`src/rtl/vga_fb_fetch.sv`:
```
// vga_fb_fetch
// -----------------------------------------------------------------------------
// Reads a linear framebuffer out of DDR with Avalon-MM burst reads and writes
// every returned 128-bit word (four 32-bit pixels, pixel 0 in [31:0]) into the
// VGA pixel data FIFO. New bursts are only requested when the FIFO is
// guaranteed room for them, counting both its current fill level and the words
// already requested but not yet returned. The read pointer wraps to the
// framebuffer base at the end of each frame and fetching is continuous.
//
// Ports
//   ddr_clk, ddr_reset_n  : clock, synchronous active-low reset
//   enable                : level, new bursts may be requested while high
//   avm_*                 : Avalon-MM burst read master (command + return)
//   ddr_fifo_wr_data/en   : FIFO write side, one word per returned beat
//   ddr_fifo_used         : FIFO fill level (may lag recent writes)
//   frame_done            : pulse with the write of the last word of a frame
//   busy                  : command pending, data outstanding or write active
//   overflow              : sticky, a write happened while the FIFO was full
//
// Handshake: a command is accepted on any cycle where avm_read=1 and
// avm_waitrequest=0; address/read/burstcount do not change while stalled and
// an asserted command is never withdrawn. Each avm_readdatavalid beat is
// written to the FIFO exactly one cycle later.
// -----------------------------------------------------------------------------
module vga_fb_fetch #(
    parameter logic [31:0] FB_BASE     = 32'h0000_0000,
    parameter int          FRAME_WORDS = 76800,
    parameter int          BURST_LEN   = 8,
    parameter int          FIFO_DEPTH  = 512,
    parameter int          USED_W      = 10
) (
    input  logic              ddr_clk,
    input  logic              ddr_reset_n,
    input  logic              enable,
    output logic [31:0]       avm_address,
    output logic              avm_read,
    output logic [6:0]        avm_burstcount,
    input  logic              avm_waitrequest,
    input  logic [127:0]      avm_readdata,
    input  logic              avm_readdatavalid,
    output logic [127:0]      ddr_fifo_wr_data,
    output logic              ddr_fifo_wr_en,
    input  logic [USED_W-1:0] ddr_fifo_used,
    output logic              frame_done,
    output logic              busy,
    output logic              overflow
);
    localparam int INF_W = $clog2(FIFO_DEPTH) + 1;
    localparam int IDX_W = $clog2(FRAME_WORDS + 1);

    localparam logic [INF_W-1:0] BURST_INF = INF_W'(BURST_LEN);
    localparam logic [INF_W-1:0] ONE_INF   = INF_W'(1);
    localparam logic [31:0]      BURST_U   = 32'(BURST_LEN);
    localparam logic [31:0]      DEPTH_U   = 32'(FIFO_DEPTH);
    localparam logic [31:0]      FRAME_U   = 32'(FRAME_WORDS);
    localparam logic [IDX_W-1:0] LAST_IDX  = IDX_W'(FRAME_WORDS - 1);
    localparam logic [IDX_W-1:0] ONE_IDX   = IDX_W'(1);

    typedef enum logic {
        IDLE  = 1'b0,
        ISSUE = 1'b1
    } state_t;

    state_t           state;
    logic [IDX_W-1:0] word_idx;
    logic [IDX_W-1:0] word_idx_nxt;
    logic [IDX_W-1:0] ret_idx;
    logic [INF_W-1:0] inflight;
    logic [INF_W-1:0] inflight_nxt;
    logic             accept;
    logic             ret_ok;
    logic             credit_now;
    logic             credit_nxt;
    logic [31:0]      widx_sum;

    always_comb begin
        accept = (state == ISSUE) && avm_read && !avm_waitrequest;
        // With nothing outstanding a return beat can only be stale data from
        // before a reset, so it is dropped instead of written.
        ret_ok = avm_readdatavalid && (inflight != '0);

        inflight_nxt = inflight;
        if (accept) begin
            inflight_nxt = inflight_nxt + BURST_INF;
        end
        if (ret_ok) begin
            inflight_nxt = inflight_nxt - ONE_INF;
        end

        widx_sum     = 32'(word_idx) + BURST_U;
        word_idx_nxt = word_idx;
        if (accept) begin
            word_idx_nxt = (widx_sum >= FRAME_U) ? '0 : widx_sum[IDX_W-1:0];
        end

        // Summed at 32 bits so the comparison can never wrap.
        credit_now = (32'(ddr_fifo_used) + 32'(inflight) + BURST_U) <= DEPTH_U;
        credit_nxt = (32'(ddr_fifo_used) + 32'(inflight_nxt) + BURST_U) <= DEPTH_U;
    end

    assign busy = (state == ISSUE) | (inflight != '0) | ddr_fifo_wr_en;

    always_ff @(posedge ddr_clk) begin
        if (!ddr_reset_n) begin
            state            <= IDLE;
            word_idx         <= '0;
            ret_idx          <= '0;
            inflight         <= '0;
            avm_read         <= 1'b0;
            avm_address      <= '0;
            avm_burstcount   <= '0;
            ddr_fifo_wr_data <= '0;
            ddr_fifo_wr_en   <= 1'b0;
            frame_done       <= 1'b0;
            overflow         <= 1'b0;
        end else begin
            word_idx       <= word_idx_nxt;
            inflight       <= inflight_nxt;
            avm_burstcount <= 7'(BURST_LEN);
            // Tracks the next burst address; word_idx only moves on accept,
            // so the address is stable for the whole of a stall.
            avm_address    <= FB_BASE + (32'(word_idx_nxt) << 4);

            if (state == IDLE) begin
                if (enable && credit_now) begin
                    state    <= ISSUE;
                    avm_read <= 1'b1;
                end
            end else if (accept) begin
                // Back-to-back issue is judged on the post-accept inflight.
                if (enable && credit_nxt) begin
                    state    <= ISSUE;
                    avm_read <= 1'b1;
                end else begin
                    state    <= IDLE;
                    avm_read <= 1'b0;
                end
            end

            ddr_fifo_wr_en <= ret_ok;
            frame_done     <= ret_ok && (ret_idx == LAST_IDX);
            if (ret_ok) begin
                ddr_fifo_wr_data <= avm_readdata;
                ret_idx          <= (ret_idx == LAST_IDX) ? '0 : ret_idx + ONE_IDX;
            end

            if (ddr_fifo_wr_en && (32'(ddr_fifo_used) >= DEPTH_U)) begin
                overflow <= 1'b1;
            end
        end
    end
endmodule

```
`config.mk`:
```
export PLATFORM = ihp-sg13g2
export DESIGN_NAME = vga_fb_fetch
export DESIGN_NICKNAME = d
export VERILOG_FILES = /design/src/rtl/vga_fb_fetch.sv
export SDC_FILE = /design/constraint.sdc
export NUM_CORES = 1
export LEC_CHECK = 0
export BUFFER_PORTS_ARGS = -buffer_cell sg13g2_buf_2
export CAP_MARGIN = 25
export CORE_MARGIN = 20
export CORE_UTILIZATION = 48
export CTS_CLUSTER_DIAMETER = 120
export DETAILED_ROUTE_END_ITERATION = 7
export PLACE_DENSITY = 0.75
export SETUP_SLACK_MARGIN = 0.5
export SLEW_MARGIN = 25
export SYNTH_ARGS = -nofsm -noshare
export SYNTH_HDL_FRONTEND = slang
export SYNTH_SLANG_ARGS = --single-unit
export TNS_END_PERCENT = 1
```
`constraint.sdc`:
```
create_clock -name ddr_clk -period 2.65 [get_ports ddr_clk]
set_clock_uncertainty 0.05 [all_clocks]
set_input_delay 0.265 -clock ddr_clk [delete_from_list [all_inputs] [get_ports ddr_clk]]
set_output_delay 0.265 -clock ddr_clk [all_outputs]
set_load 0.1 [all_outputs]
```
`ihp-sg13g2_excerpts/config.mk`:
```
# Some lines of ihp-sg13g2/config.mk
# A value set with ?= is a default, which the design's own settings replace.
export DONT_USE_CELLS += \
sg13g2_lgcp_1 \
sg13g2_sighold \
sg13g2_slgcp_1 \
sg13g2_dfrbp_2
export IO_PLACER_V ?= Metal2
export IO_PLACER_H ?= Metal3
export MIN_ROUTING_LAYER    ?= Metal2
export MAX_ROUTING_LAYER    ?= Metal5
```
`ihp-sg13g2_excerpts/tech.lef`:
```
# Some lines of ihp-sg13g2/lef/sg13g2_tech.lef
LAYER Metal2
  TYPE ROUTING ;
  DIRECTION VERTICAL ;
  PITCH 0.48 ;
  WIDTH 0.20 ;
END Metal2
LAYER Metal3
  TYPE ROUTING ;
  DIRECTION HORIZONTAL ;
  PITCH 0.42 ;
  WIDTH 0.20 ;
END Metal3
LAYER Metal4
  TYPE ROUTING ;
  DIRECTION VERTICAL ;
  PITCH 0.48 ;
  WIDTH 0.20 ;
END Metal4
LAYER Metal5
  TYPE ROUTING ;
  DIRECTION HORIZONTAL ;
  PITCH 0.42 ;
  WIDTH 0.20 ;
END Metal5
# Some lines of ihp-sg13g2/lef/sg13g2_stdcell.lef
SITE CoreSite
  CLASS CORE ;
  SIZE 0.48 BY 3.78 ;
END CoreSite
```
`ihp-sg13g2_excerpts/setRC.tcl`:
```
# Some lines of ihp-sg13g2/setRC.tcl
# Resistance in kohm and capacitance in pF, per um of wire. Final timing uses extracted values instead.
set_layer_rc -layer Metal2 -resistance 2.53519E-03 -capacitance 1.69121E-04
set_layer_rc -layer Metal3 -resistance 1.54329E-03 -capacitance 1.82832E-04
set_layer_rc -layer Metal4 -resistance 6.31424E-04 -capacitance 1.66454E-04
set_layer_rc -layer Metal5 -resistance 6.84051E-04 -capacitance 8.57431E-05
set_wire_rc -signal -resistance 2.07259E-03 -capacitance 1.73072E-04
set_wire_rc -clock -resistance 2.48603E-03 -capacitance 1.44812E-04
```
`ihp-sg13g2_excerpts/cells.lib`:
```
/* Excerpt of the cell library that the flow read, with its values unchanged. It holds, for a
   selection of cell families, the type with the most total area after synthesis of run 1. It also
   covers part of the worst setup path after synthesis of run 1. Some of that path's arcs have their
   delay table, in full. Further tables are examples, with their first few index points only. Other
   cells, attributes and tables are omitted. */
/* ihp-sg13g2/lib/sg13g2_stdcell_typ_1p20V_25C.lib */
library (sg13g2_stdcell_typ_1p20V_25C) {
  delay_model : table_lookup;
  capacitive_load_unit (1,pf);
  leakage_power_unit : "1pW";
  time_unit : "1ns";
  voltage_unit : "1V";
  input_threshold_pct_fall : 50;
  input_threshold_pct_rise : 50;
  nom_temperature : 25;
  nom_voltage : 1.2;
  output_threshold_pct_fall : 50;
  output_threshold_pct_rise : 50;
  slew_lower_threshold_pct_fall : 20;
  slew_lower_threshold_pct_rise : 20;
  slew_upper_threshold_pct_fall : 80;
  slew_upper_threshold_pct_rise : 80;
  operating_conditions (sg13g2_stdcell_typ_1p20V_25C) {
    process : 1;
    temperature : 25;
    voltage : 1.2;
  }
  lu_table_template (TIMING_DELAY_7x7ds1) {
    variable_1 : input_net_transition;
    variable_2 : total_output_net_capacitance;
  }
  power_lut_template (passive_POWER_7x1ds1) {
    variable_1 : input_transition_time;
  }
  cell (sg13g2_a21oi_1) {
    area : 9.072;
    cell_leakage_power : 114.477;
    pin (Y) {
      direction : "output";
      function : "!((A1*A2)+B1)";
    }
    pin (A1) {
      direction : "input";
      capacitance : 0.00301392;
    }
    pin (A2) {
      direction : "input";
      capacitance : 0.00304949;
    }
    pin (B1) {
      direction : "input";
      capacitance : 0.00287829;
    }
  }
  cell (sg13g2_buf_2) {
    area : 9.072;
    pin (X) {
      direction : "output";
      function : "A";
      timing () {
        related_pin : "A";
        timing_sense : positive_unate;
        timing_type : combinational;
        cell_rise (TIMING_DELAY_7x7ds1) {
          index_1 ("0.0186, 0.0966, 0.174, 0.3294, 0.6408, 1.263, 2.5074");
          index_2 ("0.001, 0.0468, 0.078, 0.1296, 0.216, 0.36, 0.6");
          values ( \
            "0.0560683, 0.126202, 0.169967, 0.241918, 0.362315, 0.562233, 0.895548", \
            "0.0935084, 0.164723, 0.20844, 0.280341, 0.400506, 0.601202, 0.934418", \
            "0.117733, 0.190429, 0.234213, 0.306203, 0.42641, 0.626761, 0.960431", \
            "0.152792, 0.229717, 0.272788, 0.344359, 0.46425, 0.664215, 0.997503", \
            "0.200937, 0.287749, 0.330368, 0.401223, 0.520785, 0.719891, 1.05289", \
            "0.26609, 0.368462, 0.411913, 0.48229, 0.601108, 0.800279, 1.13212", \
            "0.354724, 0.48041, 0.528316, 0.600564, 0.719995, 0.917843, 1.24889" \
          );
        }
      }
    }
    pin (A) {
      direction : "input";
      capacitance : 0.00261926;
    }
  }
  cell (sg13g2_dfrbpq_1) {
    area : 48.9888;
    cell_leakage_power : 510.516;
    pin (Q) {
      direction : "output";
      function : "IQ";
    }
    pin (CLK) {
      direction : "input";
      capacitance : 0.00276968;
      internal_power () {
        rise_power (passive_POWER_7x1ds1) {
          index_1 ("0.0186, 0.0966");
          values ( \
            "0.0110468, 0.0106605" \
          );
        }
      }
    }
    pin (D) {
      direction : "input";
      capacitance : 0.00141962;
    }
    pin (RESET_B) {
      direction : "input";
      capacitance : 0.00508666;
    }
    ff (IQ,IQN) {
      clear : "RESET_B'";
      clocked_on : "CLK";
      next_state : "D";
    }
  }
  cell (sg13g2_nand2_1) {
    area : 7.2576;
    cell_leakage_power : 81.2456;
    pin (Y) {
      direction : "output";
      function : "!(A*B)";
    }
    pin (A) {
      direction : "input";
      capacitance : 0.00288593;
    }
    pin (B) {
      direction : "input";
      capacitance : 0.00297812;
    }
  }
  cell (sg13g2_o21ai_1) {
    area : 9.072;
    pin (Y) {
      direction : "output";
      function : "!((A1+A2)*B1)";
      timing () {
        related_pin : "A2";
        timing_sense : negative_unate;
        timing_type : combinational;
        cell_fall (TIMING_DELAY_7x7ds1) {
          index_1 ("0.0186, 0.0966, 0.174, 0.3294, 0.6408, 1.263, 2.5074");
          index_2 ("0.001, 0.0234, 0.039, 0.0648, 0.108, 0.18, 0.3");
          values ( \
            "0.0393224, 0.133673, 0.19786, 0.304057, 0.481726, 0.777599, 1.27088", \
            "0.0625656, 0.168741, 0.233757, 0.340186, 0.518086, 0.81456, 1.30742", \
            "0.0752713, 0.197652, 0.26575, 0.373535, 0.551716, 0.848064, 1.34173", \
            "0.0903018, 0.244209, 0.320506, 0.435625, 0.617644, 0.914489, 1.40805", \
            "0.105905, 0.314431, 0.408094, 0.540585, 0.739224, 1.04678, 1.54334", \
            "0.119384, 0.412472, 0.536391, 0.703169, 0.938571, 1.28172, 1.80436", \
            "0.127418, 0.532428, 0.707497, 0.935265, 1.23622, 1.65535, 2.25106" \
          );
        }
      }
    }
    pin (A1) {
      direction : "input";
      capacitance : 0.00337155;
    }
    pin (A2) {
      direction : "input";
      capacitance : 0.0033406;
    }
    pin (B1) {
      direction : "input";
      capacitance : 0.00320963;
    }
  }
}
```
# Use of the excerpt's cells after synthesis of run 1
# synth_cells_by_type
cell,count,area_um2
dfrbpq_1,175,8573.0
nand2_1,301,2184.5
a21oi_1,167,1515.0
o21ai_1,38,344.7
buf_2,6,54.4
types not in the excerpt (32),450,4608.1
all cells,1137,17279.9

# Worst setup path after synthesis of run 1, arc by arc
# No wires, ideal clock.
# synth_launch
kind,register to register
launch_clk_at_ns,0.0000
# synth_arcs
cell,arc,edges,input_transition_ns,load_cap_pF,cell_delay_ns,t_out_ns
dfrbpq_1,CLK -> Q,rise -> rise,0.0000,0.1121,0.4585,0.4585
nand3b_1,C -> Y,rise -> fall,0.4587,0.0026,0.1515,0.6100
buf_2,A -> X,fall -> fall,0.0901,0.0233,0.1248,0.7348
nor3_1,B -> Y,fall -> rise,0.0496,0.0094,0.1560,0.8908
a22oi_1,A2 -> Y,rise -> fall,0.1585,0.0107,0.1432,1.0340
xnor2_1,A -> Y,fall -> fall,0.1061,0.0165,0.1768,1.2107
or3_1,B -> X,fall -> fall,0.1216,0.0060,0.1800,1.3907
a221oi_1,A1 -> Y,fall -> rise,0.0441,0.0026,0.1304,1.5211
and2_1,B -> X,rise -> rise,0.1044,0.0027,0.1091,1.6302
buf_2,A -> X,rise -> rise,0.0299,0.0139,0.0813,1.7115
or4_1,D -> X,rise -> rise,0.0405,0.0031,0.0742,1.7857
nand4_1,D -> Y,rise -> fall,0.0314,0.0054,0.1218,1.9076
nor4_2,D -> Y,fall -> rise,0.0999,0.0035,0.1027,2.0103
o21ai_1,A2 -> Y,rise -> fall,0.1003,0.0063,0.0884,2.0986
o21ai_1,A1 -> Y,fall -> rise,0.0633,0.0014,0.0861,2.1847
# synth_path_end
t_arrival_ns,2.1847
required_time_ns,2.4724
setup_slack_ns,0.2877

==> impl_results.md, run 1 <==
* ANT cells at 0
* Synth unique cells at 37
* CP Data Required Time at 2.84 ns
* GRT Overall Usage at 11.2%
* Final WL at 45,400 um
* Die height at 230 um
* Setup ws final at 0.325 ns
* Critical Path, Cell by Cell: nand3b_1 -> buf_1 -> o21ai_1 -> and3_1 -> mux2_2 -> buf_1 -> nand3_1 -> a221oi_1 -> and2_2 -> or4_1 -> nand4_1 -> nor4_2 -> o21ai_1 -> o21ai_1
* Syn Inst Count at 1,137
* Initial antenna violation count at 0
* Pin count of the biggest net entering global routing at 17
* Clock latency on the worst-skew pair at 0.37 ns
* Placed cell areas at 21,100 sq um
* Commonest cells after routing, fill and taps aside: buf_2 (300), nand2_1 (299), tiehi (175)
* DIE AREA at 52,800 sq um
* FF+latch area at 8580 sq um
* Worst-margin pin slew at 0.394 ns
* Setup crit start kind: flop
* Post-Route Setup TNS at 0 ns
* Seq/Total Area, Yosys at 49.6%
* Dpl cells at 1,609
* CP max stage delay at 0.19 ns
* Final slew viol count at 0
* CTS buffer count at 49
* Multi-input logic area at 7660 sq um
* Filler cells at 1,615
* Lkg Pwr at 840 nW
* Ys flop type: dfrbpq_1
* Hold Vio Cnt, Final at 0
* Layout cell share with drive strength beyond 1 at 20.7%
* First-pass GRT wire length at 68,500 um
* Unrepaired setup endpoints after global routing: yes
* Worst-path clk slew at 0.03 ns
* Die X at 230 um
* 1st-iter DRT viols at 660
* Outcome: complete, but fails checks
* DR WL/cell at 25.1 um
* Commonest non-fill, non-tap cell in the layout: buf_2
* Finished Cell Area at 24,400 sq um
* Fmax at 430 MHz
* Failing checks: fanout limit
* # IOs at 315
* Crit. End Element: flop
* Final Non-Filler Cells at 1,806
* Register-to-Register Path Depth at 14
* Core region area at 35,000 sq um
* Synthesized cell area at 17,300 sq um
* Worst r2r src: avm_read$_SDFFE_PN0P_
* Hold slack at 0.0217 ns
* IO buf count at 290
* Vias in the first global route at 9,853
* Synth warn at 1
* Synth-to-layout area growth at 41.1%
* Final core utilization at 69.6%
* Final setup fails at 0
* R2R Setup Slk at 0.32 ns
* Pre-Repair DR Iteration Count at 5
* Critical Setup Path Class: flop to flop
* Routed vias at 9,780
* Root Driver: buf_8
* PnR Total Power at 15.1 mW
* PD cells at 618 nW/um^2
* Vias per inst at 5.42
* # DRC at 0
* Data arrival, critical path at 2.51 ns
* Routed Antenna Nets at 0
* Clock period minus worst slack at 2.33 ns
* TritonCTS clock tree: built
* Crit path top cell by count: o21ai_1
* Hpwl dp at 34,200 um
* Post-Syn Area per Cell at 15.2 sq um
* Post-synthesis register bit count at 175
* Reg2reg end: state$_SDFF_PN0_
* Maxcap violations at 0
* CP max stage cell: o21ai_1
* Cell Rows at 49
* Clk buf depth at 3
* CP max FO at 7
* Initial Util at 49.3%
* Grt ovf at 0
* Slew HR at 84.3%
* Hold/Removal Path Class: input port to flop
* Worst Setup SP: avm_read$_SDFFE_PN0P_
* Well tap count at 0
* # clock sinks at 175
* Period Utilization, post-route at 87.7%
* CP endpoint: state$_SDFF_PN0_
* Dpl ws at 0.00456 ns
* Nets@finish at 1,935
* Max-fanout violation count at 1
* H-tree depth at 5
* GPL Wtd Cong at 0.616
* Worst VDD drop at 12.2 mV
[worst max-delay path, delay by kind of cell (launching register included)]
kind                   cells  cell delay, ns
buffers and inverters      2            0.25
multiplexers               1            0.12
flip-flops                 1            0.18
AO/OA/AOI/OAI              4            0.59
AND/OR/NAND/NOR            7            1.00
[sequential cells by signal, indices dropped and copies added (netlist names)]
register	cells
frame_done	1
avm_burstcount	1
ret_idx	17
state	1
ddr_fifo_wr_en	1
avm_read	1
ddr_fifo_wr_data	128
overflow	1
inflight	10
word_idx	14
[cells in the mapped netlist (4+ instances only)]
cell type  number  area [sq um]
nor4_1          6          65.3
a21oi_1       167          1520
nor2_1         65           472
a22oi_1        13           141
and4_1          8           116
inv_1          26           142
nand2b_1       12           109
o21ai_1        38           345
nand2_1       301          2180
xnor2_1        43           624
nand4_1        15           163
buf_2           6          54.4
buf_8           4          94.3
nand3b_1        6          76.2
and3_1          8           102
nand3_1        25           227
dfrbpq_1      175          8570
or2_1           7          63.5
and2_1         24           218
xor2_1         25           363
a21o_1          7          88.9
a221oi_1       11           160
mux2_1          6           109
buf_4           6          87.1
or3_1           7          88.9
nor2b_1         8          72.6
or4_1           5          72.6
buf_1          91           660
nor3_1         10          90.7
[cells by family (layout without fill, tap and decap cells)]
kind of cell              count (synthesis)  count (layout)  share of synthesized area (%)
and+or+nand+nor                         516             516                           24.7
AOI/OAI and AO/OA                       236             236                           13.0
DFF                                     175             175                           49.6
buffers and inverters                   134             606                           6.27
xor gates and xnor gates                 68              68                           5.71
muxes                                     6               6                          0.630
other                                     2             199                         0.0840
[layer usage]
metal / wire length, um / track usage, % / up-vias
Metal5: 34 / 0 / -
Metal4: 1700 / 0.611 / 2
Metal3: 20400 / 18.1 / 283
Metal2: 23200 / 27.0 / 4484
Metal1: - / - / 5011
[worst min path at each step]
stage | from | to | slack (ns) | cells after the start
after detailed placement | ddr_fifo_wr_data[24]$_SDFFE_PN0P_ | ddr_fifo_wr_data[24]$_SDFFE_PN0P_ | 0.24 | 2
after CTS | avm_readdata[81] | ddr_fifo_wr_data[81]$_SDFFE_PN0P_ | 0.0004 | 3
after floorplan | ret_idx[14]$_SDFFE_PN0P_ | ret_idx[14]$_SDFFE_PN0P_ | 0.23 | 2
after global placement | overflow$_SDFFE_PN0P_ | overflow$_SDFFE_PN0P_ | 0.22 | 2
final | avm_readdata[107] | ddr_fifo_wr_data[107]$_SDFFE_PN0P_ | 0.02 | 3
after global routing | avm_readdata[97] | ddr_fifo_wr_data[97]$_SDFFE_PN0P_ | -0.001 | 3
[what timing repair did]
action / CTS / global route
pin swaps: 25 / 17
setup buffers: 38 / 20
setup endpoints to repair: 27 / 60
endpoints found under the hold margin: 69 / 5
cloned: 0 / 0
gates resized for setup: 12 / 6
hold buffers: 69 / 5
[power breakdown]
| group | internal, mW | switching (mW) |
|---|---|---|
| Combinational | 2.08 | 5.32 |
| Clock | 1.81 | 0.878 |
| Sequential | 4.67 | 0.296 |
[cell type report]
cell class / count / share of cell area, %
Sequential cell: 175 / 35.2
Multi-Input combinational cell: 826 / 31.4
Timing Repair Buffer: 515 / 20.4
Clock buffer: 50 / 6.20
Tie cell: 199 / 5.92
Inverter: 26 / 0.580
Clock inverter: 15 / 0.335
(Power assumes the default switching activity.)
==> inputs of run 2 (changes only) <==
==> constraint.sdc (replaced) <==
create_clock -name ddr_clk -period 2.65 [get_ports ddr_clk]
set_clock_uncertainty 0.05 [all_clocks]
set_input_delay 0.265 -clock ddr_clk [delete_from_list [all_inputs] [get_ports ddr_clk]]
set_output_delay 0.265 -clock ddr_clk [all_outputs]
set_load 0.02 [all_outputs]
==> run 2 against run 1 <==
  * The run still ends with fanout limit unresolved
  * Sequential cell count unchanged
  * Count of clock-buffer cells in the layout down 1
  * Die area unchanged
  * Core utilization up 0.50 points
  * Combinational power down 26%
  * Maximum frequency up 2.6%
  * Final cell count about the same
  * Hold slack worse by 0.0048 ns
  * Sequential share of layout area down 0.23 points
  * Global-route usage about the same
  * Cell area up 0.71%
  * Highest routed layer unchanged
==> impl_results.md, run 2 (synthesis gave the netlist of run 1 again) <==
* Largest register FFs at 128
* Slew HR at 85.8%
* Hold/Removal Path Class: input port to flop
* PD cells at 537 nW/um^2
* Pin count of the biggest net entering global routing at 17
* Worst VDD drop at 10.8 mV
* First-pass GRT wire length at 68,300 um
* Most Crowded Layer GR: Metal2
* ANT cells at 0
* Pre-Repair DR Iteration Count at 5
* Well tap count at 0
* GPL Wtd Cong at 0.621
* Final slew viol count at 0
* Data arrival, critical path at 2.45 ns
* Layout cell share with drive strength beyond 1 at 21.7%
* Dpl cells at 1,608
* Final setup fails at 0
* CP Data Required Time at 2.83 ns
* Clk buf depth at 3
* Cell Rows at 49
* Register-to-Register Path Depth at 13
* Period Utilization, post-route at 85.5%
* Placed cell areas at 21,100 sq um
* Die X at 230 um
* Top delay family on crit path: compound AO/OA/AOI/OAI gates
* Hold Vio Cnt, Final at 0
* Initial antenna violation count at 0
* Number of cells on the critical path at 13
* # IOs at 315
* CTS buffer count at 49
* PnR Total Power at 13.2 mW
* 1st-iter DRT viols at 677
* CP endpoint: state$_SDFF_PN0_
* Final Non-Filler Cells at 1,807
* Max-fanout violation count at 1
* Routed Antenna Nets at 0
* IO buf count at 290
* CP max stage delay at 0.23 ns
* CP Buf/Inv Count at 1
* Fmax at 441 MHz
* Clock latency on the worst-skew pair at 0.37 ns
* Metal2 Use GR at 27.5%
* Hpwl dp at 33,900 um
* Nets@finish at 1,937
* H-tree depth at 5
* R2R Setup Slk at 0.38 ns
* Setup crit start kind: flop
* DIE AREA at 52,800 sq um
* Worst r2r src: inflight[1]$_SDFF_PN0_
* Crit. End Element: flop
* Maxcap violations at 0
* Worst-margin pin slew at 0.356 ns
* Worst Hold Launch: avm_readdata[44]
* Grt ovf at 0
* Filler cells at 1,632
* CP max stage cell: dfrbpq_1
* Routed vias at 9,899
* Vias per inst at 5.48
* Clock period minus worst slack at 2.27 ns
* Reg2reg end: state$_SDFF_PN0_
* Initial Util at 49.3%
* Critical Setup Path Class: flop to flop
* Global-route track usage on Metal4 at 0.284%
* TritonCTS clock tree: built
* Outcome: complete, but fails checks
* Critical Path, Cell by Cell: buf_2 -> nor2_1 -> a21oi_1 -> nand3_1 -> a221oi_1 -> a221oi_1 -> o21ai_1 -> and2_2 -> or4_1 -> nand4_1 -> nor4_2 -> o21ai_1 -> o21ai_1
* Final WL at 46,700 um
* Crit path top cell by count: o21ai_1
* Top flop regs: ddr_fifo_wr_data: 128 flops, ret_idx: 17 flops, word_idx: 14 flops
* Finished Cell Area at 24,600 sq um
* Unrepaired setup endpoints after global routing: yes
* GRT Overall Usage at 11.2%
* Vias in the first global route at 9,822
* Worst-path clk slew at 0.03 ns
* # DRC at 0
* CP max FO at 7
* Failing checks: fanout limit
* Root Driver: buf_8
* Commonest cells after routing, fill and taps aside: buf_2 (307), nand2_1 (298), tiehi (175)
* Post-Route Setup TNS at 0 ns
* Synth-to-layout area growth at 42.1%
* Die height at 230 um
* Worst Setup SP: inflight[1]$_SDFF_PN0_
* Lkg Pwr at 828 nW
* Commonest non-fill, non-tap cell in the layout: buf_2
* Largest Register: ddr_fifo_wr_data
* Core region area at 35,000 sq um
* # clock sinks at 175
* DR WL/cell at 25.8 um
* Grt Metal3 use at 18.0%
* Final core utilization at 70.1%
==> run 2: cell count changes in the layout (fill, tap and decap cells not counted), sizes merged <==
cell         delta
buf            -10
dlygate4sd3    +11
==> run 2: cell type report <==
| cell class | count | area [sq um] | share of cell area (%) |
|---|---|---|---|
| Clock buffer | 49 | 1500 | 6.12 |
| Sequential cell | 175 | 8590 | 35.0 |
| Timing Repair Buffer | 517 | 5120 | 20.8 |
| Inverter | 26 | 143 | 0.584 |
| Tie cell | 199 | 1440 | 5.88 |
| Clock inverter | 15 | 81.6 | 0.332 |
| Multi-Input combinational cell | 826 | 7680 | 31.3 |
==> run 2: repair_timing <==
action | CTS | global route
endpoints found under the hold margin | 65 | 20
setup endpoints to repair | 13 | 23
setup buffers | 40 | 10
hold buffers | 65 | 20
pin swaps | 24 | 14
resized for setup | 30 | 6
==> run 2: routing by layer <==
layer | wire length [um] | share of wire, %
Metal5 | 22 | 0.047
Metal4 | 1820 | 3.9
Metal2 | 23900 | 51
Metal3 | 20900 | 45
==> run 2: worst reg2reg max path, stage delays in order (launching register included) <==
cell	delay, ns
dfrbpq_1	0.23
buf_2	0.15
nor2_1	0.07
a21oi_1	0.13
nand3_1	0.11
a221oi_1	0.21
a221oi_1	0.17
o21ai_1	0.23
and2_2	0.20
or4_1	0.10
nand4_1	0.13
nor4_2	0.11
o21ai_1	0.11
o21ai_1	0.10
==> run 2: per-stage QoR <==
| stage | hold WS (ns) | setup WS [ns] |
|---|---|---|
| finish | 0.0169 | 0.384 |
| global route | 0.0000420 | 0.259 |
| CTS | 0.000357 | 0.495 |
| detailed placement | 0.239 | -0.0302 |
| global placement | 0.235 | 0.0412 |
| floorplan | 0.234 | 0.501 |
==> run 2: worst min-delay path by stage <==
stage,end,cells past startpoint
3_5_place_dp,ddr_fifo_wr_data[6]$_SDFFE_PN0P_,2
6_report,ddr_fifo_wr_data[44]$_SDFFE_PN0P_,3
3_3_place_gp,ddr_fifo_wr_data[1]$_SDFFE_PN0P_,2
5_1_grt,ddr_fifo_wr_data[57]$_SDFFE_PN0P_,3
4_1_cts,ddr_fifo_wr_data[123]$_SDFFE_PN0P_,3
2_1_floorplan,ret_idx[14]$_SDFFE_PN0P_,2
==> run 2: where the power goes <==
| group | total [mW] | internal [mW] | switching (mW) |
|---|---|---|---|
| Combinational | 5.51 | 2.12 | 3.40 |
| Clock | 2.70 | 1.81 | 0.891 |
| Sequential | 4.97 | 4.67 | 0.296 |
| Total | 13.2 | 8.60 | 4.58 |
==> inputs of run 3 (changes only) <==
--- a/config.mk
+++ b/config.mk
@@ -6,9 +6,9 @@
 export NUM_CORES = 1
 export LEC_CHECK = 0
 export BUFFER_PORTS_ARGS = -buffer_cell sg13g2_buf_2
-export CAP_MARGIN = 25
 export CORE_MARGIN = 20
 export CORE_UTILIZATION = 48
+export CTS_BUF_LIST = sg13g2_buf_16
 export CTS_CLUSTER_DIAMETER = 120
 export DETAILED_ROUTE_END_ITERATION = 7
 export PLACE_DENSITY = 0.75
==> run 3 against run 2 <==
  * The flow still finishes with violations (fanout limit)
  * Maximum frequency is 0.49% lower
  * Die area did not move
  * Register-to-register slack barely moved
  * Via count is 5.6% lower
  * Highest routed layer unchanged
==> impl_results.md, run 3 (synthesis gave the netlist of run 1 again) <==
* Outcome: complete, but fails checks
* Failing checks: fanout limit
* Commonest non-fill, non-tap cell in the layout: buf_2
* First-pass GRT wire length at 64,800 um
* Dpl cells at 1,608
* Final setup fails at 0
* Setup crit start kind: flop
* Sw Ratio at 33.0%
* Pre-Repair DR Iteration Count at 5
* Unrepaired setup endpoints after global routing: yes
* H-tree depth at 5
* Metal2 wire length at 21,600 um
* Routed vias at 9,344
* Slew HR at 86.1%
* Hpwl dp at 33,900 um
* Core region area at 35,000 sq um
* Fmax at 439 MHz
* Worst VDD drop at 14.4 mV
* IO buf count at 290
* Pin count of the biggest net entering global routing at 17
* Max-fanout violation count at 1
* # DRC at 0
* GPL Wtd Cong at 0.621
* Data arrival, critical path at 2.38 ns
* Clock period minus worst slack at 2.28 ns
* Hold/Removal Path Class: input port to flop
* Period Utilization, post-route at 85.9%
* Final Non-Filler Cells at 1,732
* Metal3 wire length at 20,300 um
* Clock latency on the worst-skew pair at 0.28 ns
* CP Data Required Time at 2.75 ns
* Initial Util at 49.3%
* Nets@finish at 1,862
* Grt ovf at 0
* Die height at 230 um
* Crit. End Element: flop
* Worst-path clk slew at 0.02 ns
* Vias per inst at 5.39
* Critical Setup Path Class: flop to flop
* Clk buf depth at 3
* Lkg Pwr at 849 nW
* Filler cells at 1,704
* 1st-iter DRT viols at 534
* Routed Antenna Nets at 0
* NetSw at 4.67 mW
* TritonCTS clock tree: built
* # clock sinks at 175
* CP max FO at 7
* DR WL/cell at 25.1 um
* Vias in the first global route at 9,418
* Layout cell share with drive strength beyond 1 at 22.8%
* Largest register FFs at 128
* Reg power frac at 35.1%
* DIE AREA at 52,800 sq um
* Routed Metal4 length at 1540 um
* Worst Setup SP: inflight[0]$_SDFF_PN0_
* Die X at 230 um
* Worst Hold Launch: avm_readdata[117]
* Maxcap violations at 0
* Gate power share at 38.5%
* Dpl ws at -0.0302 ns
* Commonest cells after routing, fill and taps aside: buf_2 (308), nand2_1 (298), tiehi (175)
* ANT cells at 0
* GRT Overall Usage at 10.6%
* Initial antenna violation count at 0
* Synth-to-layout area growth at 38.7%
* Internal power at 9.46 mW
* Worst r2r src: inflight[0]$_SDFF_PN0_
* Final slew viol count at 0
* Hold Vio Cnt, Final at 0
* Top flop regs: ddr_fifo_wr_data: 128 flops, ret_idx: 17 flops, word_idx: 14 flops
* CTS buffer count at 49
* Well tap count at 0
* # IOs at 315
* Final WL at 43,500 um
* Cell Rows at 49
* Worst-margin pin slew at 0.347 ns
* Clk pwr share at 26.4%
* Setup ws final at 0.373 ns
* Root Driver: buf_16
* PD cells at 590 nW/um^2
* Largest Register: ddr_fifo_wr_data
-- run 3: cell count changes in the layout (fill, tap and decap cells not counted), moves of 9 or more --
cell / previous run / this run
buf_1: 121 / 130
buf_16: 16 / 49
buf_8: 34 / 0
dlygate4sd3_1: 85 / 0
-- run 3: path summary, 6_finish.rpt --
kind	cells past startpoint	slack, ns	end
max	14	0.37	state$_SDFF_PN0_
min	3	0.09	ddr_fifo_wr_data[117]$_SDFFE_PN0P_
max reg2reg	14	0.37	state$_SDFF_PN0_
min reg2reg	2	0.24	ddr_fifo_wr_data[29]$_SDFFE_PN0P_
-- run 3: layer usage --
layer,track usage (%),part of all wire (%)
Metal5,0,0.023
Metal4,0.176,3.5
Metal3,17.7,47
Metal2,25.4,50
-- run 3: repair_timing --
item / in CTS / in global routing
resized for setup: 30 / 7
hold buffers: 0 / 0
pin swaps: 24 / 17
endpoints found under the setup margin: 13 / 24
gates cloned: 0 / 0
setup buffers: 41 / 19
-- run 3: metrics by stage --
stage               util (%)  cell area, sq um  TNS, ns  total power, mW  hold WS, ns
global placement        60.2             21100        0             9.69        0.235
detailed placement      60.2             21100  -0.0444             9.80        0.239
floorplan                  -             18700        0             8.29        0.234
CTS                     67.9             23800        0             13.9       0.0698
finish                  68.4             24000        0             14.1       0.0911
global route            68.4             24000        0             14.8       0.0530
-- run 3: power groups by stage --
| stage | sequential, mW | combinational, mW | clock [mW] |
|---|---|---|---|
| after floorplan | 5.28 | 3.01 | 0 |
| after global routing | 5.02 | 5.96 | 3.86 |
| after global placement | 4.95 | 4.73 | 0 |
| final | 4.96 | 5.45 | 3.73 |
| after detailed placement | 4.98 | 4.81 | 0 |
| after CTS | 4.96 | 5.21 | 3.75 |
-- run 3: critical path: stages, from the launching register on --
cell and delay [ns]:
dfrbpq_1 0.24, nor2b_2 0.10, buf_1 0.11, a21oi_1 0.13
nand3_1 0.11, a221oi_1 0.22, a221oi_1 0.18, o21ai_1 0.23
o21ai_1 0.08, buf_2 0.12, a21o_1 0.12, and4_1 0.09
nor4_2 0.12, o21ai_1 0.13, o21ai_1 0.10
-- run 3: layout make-up --
class                   instances  area (sq um)  share of cell area, %
flip-flops and latches        175          8590                   35.8
multi-input cells             826          7690                   32.1
repair buffers                442          3800                   15.8
inverters                      26           143                  0.598
clock inverters                15          81.6                  0.341
clock buffers                  49          2220                   9.28
tie cells                     199          1440                   6.03
